[config.mk]
export PLATFORM = ihp-sg13g2
export DESIGN_NAME = hazard_forward_unit
export DESIGN_NICKNAME = d
export VERILOG_FILES = /design/src/rtl/hazard_forward_unit.sv
export SDC_FILE = /design/constraint.sdc
export NUM_CORES = 1
export LEC_CHECK = 0
export BUFFER_PORTS_ARGS = -buffer_cell sg13g2_buf_1
export CAP_MARGIN = 20
export CELL_PAD_IN_SITES_DETAIL_PLACEMENT = 2
export CELL_PAD_IN_SITES_GLOBAL_PLACEMENT = 2
export CORE_ASPECT_RATIO = 1.4
export CORE_MARGIN = 20
export CORE_UTILIZATION = 31
export DETAILED_ROUTE_END_ITERATION = 10
export PLACE_DENSITY_LB_ADDON = 0.1
export RECOVER_POWER = 50
export SLEW_MARGIN = 0
export SYNTH_ARGS = -nofsm -noshare
export SYNTH_HDL_FRONTEND = slang
export SYNTH_SLANG_ARGS = --single-unit
export TNS_END_PERCENT = 10
[constraint.sdc]
create_clock -name clk -period 1.8 [get_ports clk]
set_input_delay 0.36 -clock clk [delete_from_list [all_inputs] [get_ports clk]]
set_output_delay 0.36 -clock clk [all_outputs]
set_load 0.01 [all_outputs]
[src/rtl/hazard_forward_unit.sv]
// Hazard and forwarding unit for the 5-stage RISC-V pipeline, with a multi-cycle unit scoreboard.
// Latency: fwd_sel/stall are combinational; the scoreboard and stall counter update on the rising clk edge.
// Backpressure: stall holds PC and IF/ID and bubbles ID/EX; there is no flow control towards this block.
//
// Ports:
//   clk, rst                       clock, asynchronous active-high reset
//   id_valid/id_rs/id_rs_used/id_mc       instruction in ID (sources, which are read, multi-cycle flag)
//   ex_valid/ex_reg_write/ex_mem_read/ex_mc_start/ex_rd/ex_rs   instruction in EX
//   mem_reg_write/mem_rd, wb_reg_write/wb_rd                    later-stage write-back info
//   fwd_sel                        per operand 2 bits: 00 regfile, 10 EX/MEM, 01 MEM/WB
//   stall                          load-use, multi-cycle RAW or multi-cycle structural hazard
//   mc_busy/mc_done/mc_rd          multi-cycle unit occupancy, last busy cycle, destination
//   mc_overlap_err                 sticky: start seen while the unit was busy
//   stall_count                    saturating count of stall cycles
module hazard_forward_unit #(
   parameter int REG_ADDR_WIDTH  = 5,
   parameter int NUM_RS          = 2,
   parameter int MC_LATENCY      = 4,
   parameter int STALL_CNT_WIDTH = 16
) (
   input  logic                             clk,
   input  logic                             rst,
   input  logic                             id_valid,
   input  logic [NUM_RS*REG_ADDR_WIDTH-1:0] id_rs,
   input  logic [NUM_RS-1:0]                id_rs_used,
   input  logic                             id_mc,
   input  logic                             ex_valid,
   input  logic                             ex_reg_write,
   input  logic                             ex_mem_read,
   input  logic                             ex_mc_start,
   input  logic [REG_ADDR_WIDTH-1:0]        ex_rd,
   input  logic [NUM_RS*REG_ADDR_WIDTH-1:0] ex_rs,
   input  logic                             mem_reg_write,
   input  logic [REG_ADDR_WIDTH-1:0]        mem_rd,
   input  logic                             wb_reg_write,
   input  logic [REG_ADDR_WIDTH-1:0]        wb_rd,
   output logic [2*NUM_RS-1:0]              fwd_sel,
   output logic                             stall,
   output logic                             mc_busy,
   output logic                             mc_done,
   output logic [REG_ADDR_WIDTH-1:0]        mc_rd,
   output logic                             mc_overlap_err,
   output logic [STALL_CNT_WIDTH-1:0]       stall_count
);

   localparam int W     = REG_ADDR_WIDTH;
   localparam int CNT_W = $clog2(MC_LATENCY + 1);
   localparam logic [CNT_W-1:0]           MC_LOAD   = CNT_W'(MC_LATENCY);
   localparam logic [STALL_CNT_WIDTH-1:0] STALL_MAX = '1;

   logic [CNT_W-1:0]           mc_cnt_q, mc_cnt_d;
   logic [W-1:0]               mc_rd_q, mc_rd_d;
   logic                       mc_err_q, mc_err_d;
   logic [STALL_CNT_WIDTH-1:0] stall_cnt_q, stall_cnt_d;

   logic load_use_match, mc_raw_match;
   logic load_use, mc_raw, mc_struct, mc_start;

   // A load always writes its rd, so the load-use check keys on ex_mem_read alone.
   logic unused_ex_reg_write;
   assign unused_ex_reg_write = ex_reg_write;

   // EX/MEM has priority over MEM/WB because it carries the younger value.
   always_comb begin
      fwd_sel = '0;
      if (!rst) begin
         for (int i = 0; i < NUM_RS; i++) begin
            if (mem_reg_write && mem_rd != '0 && mem_rd == ex_rs[i*W +: W])
               fwd_sel[2*i +: 2] = 2'b10;
            else if (wb_reg_write && wb_rd != '0 && wb_rd == ex_rs[i*W +: W])
               fwd_sel[2*i +: 2] = 2'b01;
         end
      end
   end

   always_comb begin
      load_use_match = 1'b0;
      mc_raw_match   = 1'b0;
      for (int i = 0; i < NUM_RS; i++) begin
         if (id_rs_used[i] && id_rs[i*W +: W] == ex_rd)   load_use_match = 1'b1;
         if (id_rs_used[i] && id_rs[i*W +: W] == mc_rd_q) mc_raw_match   = 1'b1;
      end
   end

   assign mc_busy   = (mc_cnt_q != '0);
   assign mc_done   = (mc_cnt_q == CNT_W'(1));
   assign mc_start  = ex_valid && ex_mc_start;
   assign load_use  = ex_valid && ex_mem_read && (ex_rd != '0) && id_valid && load_use_match;
   assign mc_raw    = mc_busy && (mc_rd_q != '0) && id_valid && mc_raw_match;
   assign mc_struct = mc_busy && id_valid && id_mc;
   assign stall     = !rst && (load_use || mc_raw || mc_struct);

   // A start on the final busy edge still sees mc_busy=1, so it is dropped and flagged.
   always_comb begin
      mc_cnt_d    = mc_cnt_q;
      mc_rd_d     = mc_rd_q;
      mc_err_d    = mc_err_q;
      stall_cnt_d = stall_cnt_q;
      if (mc_busy) begin
         mc_cnt_d = mc_cnt_q - CNT_W'(1);
         if (mc_start) mc_err_d = 1'b1;
      end else if (mc_start) begin
         mc_cnt_d = MC_LOAD;
         mc_rd_d  = ex_rd;
      end
      if (stall && stall_cnt_q != STALL_MAX)
         stall_cnt_d = stall_cnt_q + STALL_CNT_WIDTH'(1);
   end

   always_ff @(posedge clk or posedge rst) begin
      if (rst) begin
         mc_cnt_q    <= '0;
         mc_rd_q     <= '0;
         mc_err_q    <= 1'b0;
         stall_cnt_q <= '0;
      end else begin
         mc_cnt_q    <= mc_cnt_d;
         mc_rd_q     <= mc_rd_d;
         mc_err_q    <= mc_err_d;
         stall_cnt_q <= stall_cnt_d;
      end
   end

   assign mc_rd          = mc_rd_q;
   assign mc_overlap_err = mc_err_q;
   assign stall_count    = stall_cnt_q;

endmodule

==> results of run 1 <==
==> power groups by stage <==
stage	Clock, W	Combinational [W]	Sequential (W)
floorplan	0	0.000242	0.00102
global placement	0	0.000438	0.00102
detailed placement	0	0.000445	0.00102
CTS	0.000246	0.000449	0.00101
global route	0.000269	0.000487	0.00102
finish	0.000235	0.000436	0.00101
==> cell usage after synthesis <==
master	n
nand2b_1	3
o21ai_1	20
mux2_2	1
nor3_1	4
or2_1	1
xnor2_1	19
inv_1	11
xor2_1	31
or2_2	2
nand3_1	5
nand4_1	1
nor4_2	3
nor3_2	3
nor2b_1	1
a21oi_1	1
nor2_1	13
nand2_1	8
dfrbpq_1	25
and2_1	7
and4_2	1
nor4_1	13
and3_1	2
a21o_1	1
and4_1	2
mux2_1	5
or4_1	2
a221oi_1	3
a22oi_1	1
==> cell families (layout without fill, tap and decap cells) <==
logic type	Yosys count	after routing	share of synthesized area, %
simple gates	71	71	23.5
compound gates	26	26	8.28
xor+xnor	50	50	23.3
buf+inv	11	112	1.93
mux	6	6	3.56
flops	25	25	39.4
==> critical path, delay by kind of cell <==
kind	cells	cell delay (ns)
AND/OR/NAND/NOR	4	0.38
AO/OA/AOI/OAI	1	0.13
buffers and inverters	3	0.30
XOR/XNOR	1	0.10
==> area by class of cell <==
cell class / instances / share of cell area [%]
clock buffer: 5 / 1.87
clock inverter: 3 / 0.421
inverter: 11 / 1.54
multi-input combinational: 153 / 47.1
sequential: 25 / 31.6
timing repair buffer: 93 / 17.5
==> what timing repair did <==
action	CTS	global route
gates resized for setup	0	1
endpoints found under the setup margin	0	1
hold buffers	0	0
==> metrics by stage <==
stage / utilization, % / total power (W) / worst slack, ns / instance area, um2 / std cells
finish: 40.5 / 0.00168 / 0.168 / 3880 / 290
global route: 40.5 / 0.00178 / 0.0242 / 3880 / 290
CTS: 40.5 / 0.00171 / 0.0553 / 3880 / 290
detailed placement: 39.5 / 0.00147 / 0.0339 / 3790 / 282
global placement: 39.5 / 0.00146 / 0.0761 / 3790 / 282
floorplan: - / 0.00126 / 0.0886 / 3110 / 189
==> metal layers <==
layer	GRT usage, %	share of wire [%]
Metal3	8.94	44
Metal5	0	0
Metal2	15.5	56
Metal4	0	0.12
==> state kept, by name (all words and copies together) (netlist names) <==
| name | count |
|---|---|
| mc_cnt_q | 3 |
| mc_rd | 5 |
| stall_count | 16 |
| mc_overlap_err | 1 |
==> how the worst min path moves through the flow <==
stage,startpoint,end,slack [ns],cells after the start
after detailed placement,mc_overlap_err,mc_overlap_err,0.28,2
after global routing,stall_count[10],stall_count[10],0.31,1
final,mc_overlap_err,mc_overlap_err,0.29,2
after CTS,mc_overlap_err,mc_overlap_err,0.29,2
after floorplan,mc_overlap_err,mc_overlap_err,0.28,2
after global placement,mc_overlap_err,mc_overlap_err,0.27,2
==> layout by cell type (no fill, tap or decap), drive strengths merged <==
cell    synthesis  routed
buf             0      98
xor2           31      31
dfrbpq         25      25
o21ai          20      20
xnor2          19      19
nor4           16      16
inv            11      14
nor2           13      13
nand2           8       8
and2            7       7
nor3            7       7
mux2            6       6
nand3           5       5
a221oi          3       3
nand2b          3       3
and4            3       3
or2             3       3
and3            2       2
or4             2       2
nand4           1       1
nor2b           1       1
a22oi           1       1
a21oi           1       1
a21o            1       1
==> impl_metrics.csv, run 1 <==
group,metric,value,unit
worst_setup_path,r2r_start,"mc_rd[1]",
power,p_sw,0.000458,W
yosys,syn_area_per_cell,16.5,um2
worst_setup_path,rr_worst_depth,8,
status,status,"complete, no violations",
cts,postCtsSetupRepairBufs,0,
power,p_per_area,432,nW/um2
yosys,ys_seq_elements,25,
power,ir_worst_vdd,0.00222,V
grt,grt_antenna_before_repair,0,
sta,drv_fanout,0,
die,taps,0,
die,coreArea,9580,um2
layout,regArea,1220,um2
cts,cts_buffers,5,
worst_setup_path,worstSetupEndpointType,"output pin",
route,vias_per_cell,5.58,
layout,diodes,0,
yosys,yosys.area.top_type_share,39.4,%
worst_setup_path,critical_path_class,"primary input to output pin",
route,drtPass1Iterations,5,
worst_setup_path,required,1.44,ns
cts,clkTransAtPathRegs,0.05,ns
layout,multi_input_area,1830,um2
place,gp_congestion,0.565,
die,fp.dieH,159,um
worst_setup_path,reg2reg_setup_slack,0.24,ns
route,dr_wl_metal3,3640,um
cts,root_buffer,"buf_4",
sta,finalClockSkew,0.00189,ns
die,fp.dieArea,19800,um2
sta,setup_viol,0,
place,io_buffers,74,
route,wl_metal2,4660,um
cts,cts_max_path_buffers,2,
route,wl,8320,um
worst_setup_path,path_cells,"buf_1, buf_1, xor2_1, nor4_1, a22oi_1, nor2_1, nor2_1, nor2_1, buf_1",
route,wl_metal4,10,um
yosys,synth_area,3110,um2
route,drt_iter0_drc,93,
grt,grt_max_degree,9,
sta,finalMaxSlewViolations,0,
grt,grt_usage,5.92,%
yosys,yosys-top-cells-area,"dfrbpq_1, xor2_1, xnor2_1",
cts,clock-sinks,25,
yosys,synth_cells,189,
route,drc,0,
die,placementRows,30,
layout,fin_nets,336,
worst_setup_path,startpoint,"ex_rd[2]",
place,dp_hpwl,7160,um
sta,rsz0062_at_grt,"no",
power,switching_share,27.3,%
flow_run,drv_cap,0,
power,leakage,353,nW
worst_setup_path,crit_slowest_cell,"nor4_1",
worst_setup_path,endpoint,"stall",
power,p_int,0.00122,W
worst_setup_path,cp.arrival,1.27,ns
power,p_seq_share,60.1,%
grt,grt_pass1_vias,1850,
grt,grt_pass1_wl,13000,um
yosys,yosys.area.top_type,"dfrbpq_1",
yosys,ys.warnings.count,1,
power,pwr-share-clk,14.0,%
layout,fill_cells,705,
worst_setup_path,critPathLaunchType,"primary input",
power,share_comb_of_total_power,26.0,%
yosys,yosysSeqAreaShare,39.4,%
sta,hold_viol,0,
worst_hold_path,holdCritPathClass,"flop to flop",
cts,cts_htree_levels,2,
grt,overflow,0,
sta,min_period,1.63,ns
route,detail-route-antenna-nets,0,
worst_setup_path,rr_endpoint,"stall_count[14]",
layout,drive_gt1_share,5.86,%
sta,slew_headroom,87.9,%
die,pin_count,76,
sta,fin_setup_tns,0,ns
yosys,yosysUniqueCellTypes,28,
route,vias,1618,
cts,cts_tree,"built",
sta,hold_ws,0.286,ns
die,chipWidth,125,um
worst_setup_path,max_stage_delay,0.14,ns
worst_setup_path,crit_fanout,4,
sta,fmax,613,MHz
sta,fin_crit_sh,90.6,%
die,start_util,32.5,%
yosys,syn_nets,236,
route,avgRoutedWirePerCell,28.7,um
layout,area_growth,24.8,%
cts,insertion_delay,0.20,ns
sta,worst_pin_slew,0.304,ns
Note: power is estimated with default switching activity, not from simulation.
==> run 2, diff against run 1 <==
- RECOVER_POWER: 50 -> unset
==> impl_metrics.csv, run 2 (synthesis gave the netlist of run 1 again) <==
group,metric,value,unit
status,status,"complete, no violations",
die,fp.dieH,159,um
cts,cts_tree,"built",
place,dp.cells,282,
route,detail-route-antenna-nets,0,
route,wl_metal4,10,um
power,p_sw,0.000460,W
cts,cts_hold_buf,0,
worst_hold_path,holdCritPathClass,"flop to flop",
layout,diodes,0,
cts,insertion_delay,0.20,ns
layout,fin_cells,290,
worst_setup_path,worstSetupEndpointType,"output pin",
worst_setup_path,crit_fanout,4,
power,share_comb_of_total_power,26.0,%
layout,final_common_cell,"buf_1",
grt,grt_pass1_vias,1850,
route,drtPass1Iterations,5,
grt,overflow,0,
place,gp_congestion,0.565,
worst_setup_path,critical_path_class,"primary input to output pin",
route,vias,1618,
die,coreArea,9580,um2
cts,cts_max_path_buffers,2,
layout,mostFrequentLayoutCells,"buf_1, xor2_1, dfrbpq_1",
route,wl,8320,um
worst_setup_path,rr_worst_depth,8,
place,dp_hpwl,7160,um
layout,fin_nets,336,
sta,worst_pin_slew,0.304,ns
power,leakage,353,nW
sta,fin_setup_tns,0,ns
sta,finalClockSkew,0.00189,ns
power,p_int,0.00122,W
sta,hold_viol,0,
worst_setup_path,rr_endpoint,"stall_count[14]",
route,wl_metal2,4660,um
die,taps,0,
worst_setup_path,r2r_start,"mc_rd[1]",
sta,finalMaxSlewViolations,0,
sta,drv_fanout,0,
grt,grt_pass1_wl,13000,um
sta,fin_crit_sh,90.6,%
die,placementRows,30,
sta,min_period,1.63,ns
die,start_util,32.5,%
grt,grt_antenna_before_repair,0,
power,ir_worst_vdd,0.00222,V
cts,clock-sinks,25,
sta,setup_viol,0,
layout,largest_reg_flops,16,
worst_setup_path,endpoint,"stall",
die,pin_count,76,
route,dr_wl_metal3,3640,um
grt,grt_max_degree,9,
place,place_area,3790,um2
route,drt_iter0_drc,93,
power,pwr-share-clk,13.9,%
sta,slew_headroom,87.9,%
layout,multi_input_area,1840,um2
layout,post-route-util,40.6,%
cts,root_buffer,"buf_4",
power,finalPower,0.00168,W
grt,grt_usage,5.92,%
route,drc,0,
power,p_seq_share,60.0,%
layout,area_growth,25.0,%
layout,fill_cells,704,
sta,fmax,613,MHz
cts,cts_htree_levels,2,
cts,cts_buffers,5,
worst_setup_path,required,1.44,ns
sta,rsz0062_at_grt,"no",
power,switching_share,27.4,%
layout,regArea,1220,um2
place,io_buffers,74,
worst_setup_path,cp.arrival,1.27,ns
layout,final_cell_area,3890,um2
worst_setup_path,critPathLaunchType,"primary input",
worst_setup_path,startpoint,"ex_rd[2]",
route,vias_per_cell,5.58,
route,avgRoutedWirePerCell,28.7,um
flow_run,drv_cap,0,
cts,clkTransAtPathRegs,0.05,ns
die,chipWidth,125,um
worst_setup_path,reg2reg_setup_slack,0.24,ns
power,p_per_area,433,nW/um2
die,fp.dieArea,19800,um2
layout,drive_gt1_share,6.21,%
-- run 2: worst min path at each step --
stage | from | depth (start not counted) | slack, ns | end
finish | mc_overlap_err | 2 | 0.29 | mc_overlap_err
global route | stall_count[10] | 1 | 0.31 | stall_count[10]
CTS | mc_overlap_err | 2 | 0.29 | mc_overlap_err
detailed placement | mc_overlap_err | 2 | 0.28 | mc_overlap_err
global placement | mc_overlap_err | 2 | 0.27 | mc_overlap_err
floorplan | mc_overlap_err | 2 | 0.28 | mc_overlap_err
-- run 2: area by class of cell --
class / instances / area share, %
multi-input combinational: 153 / 47.2
sequential: 25 / 31.5
clock inverter: 3 / 0.420
timing repair buffer: 93 / 17.5
inverter: 11 / 1.54
clock buffer: 5 / 1.87
-- run 2: power by group through the flow --
stage / registers [W] / clock network (W) / logic, W
after global routing: 0.00102 / 0.000269 / 0.000489
after global placement: 0.00102 / 0 / 0.000438
final: 0.00101 / 0.000235 / 0.000438
after floorplan: 0.00102 / 0 / 0.000242
after CTS: 0.00101 / 0.000246 / 0.000449
after detailed placement: 0.00102 / 0 / 0.000445
-- run 2: worst max-delay path: stages --
cell and delay [ns]:
buf_1 0.10, buf_1 0.09, xor2_1 0.10, nor4_1 0.14, a22oi_1 0.13, nor2_1 0.11
nor2_1 0.06, nor2_1 0.07, buf_1 0.11
-- run 2: per-stage QoR --
stage	setup WS [ns]	hold WS, ns
after floorplan	0.0886	0.284
after global placement	0.0761	0.272
after detailed placement	0.0339	0.276
after CTS	0.0553	0.290
after global routing	0.0242	0.309
final	0.168	0.286
-- run 2: per-layer routing --
layer / vias up / GRT usage [%] / share of wire (%)
Metal1: 884 / - / -
Metal2: 730 / 15.5 / 56
Metal3: 4 / 8.94 / 44
Metal4: 0 / 0 / 0.12
Metal5: - / 0 / 0
-- run 2: repair_timing --
action	CTS	global route
resized for setup	0	1
setup buffers	0	0
endpoints found under the setup margin	0	1
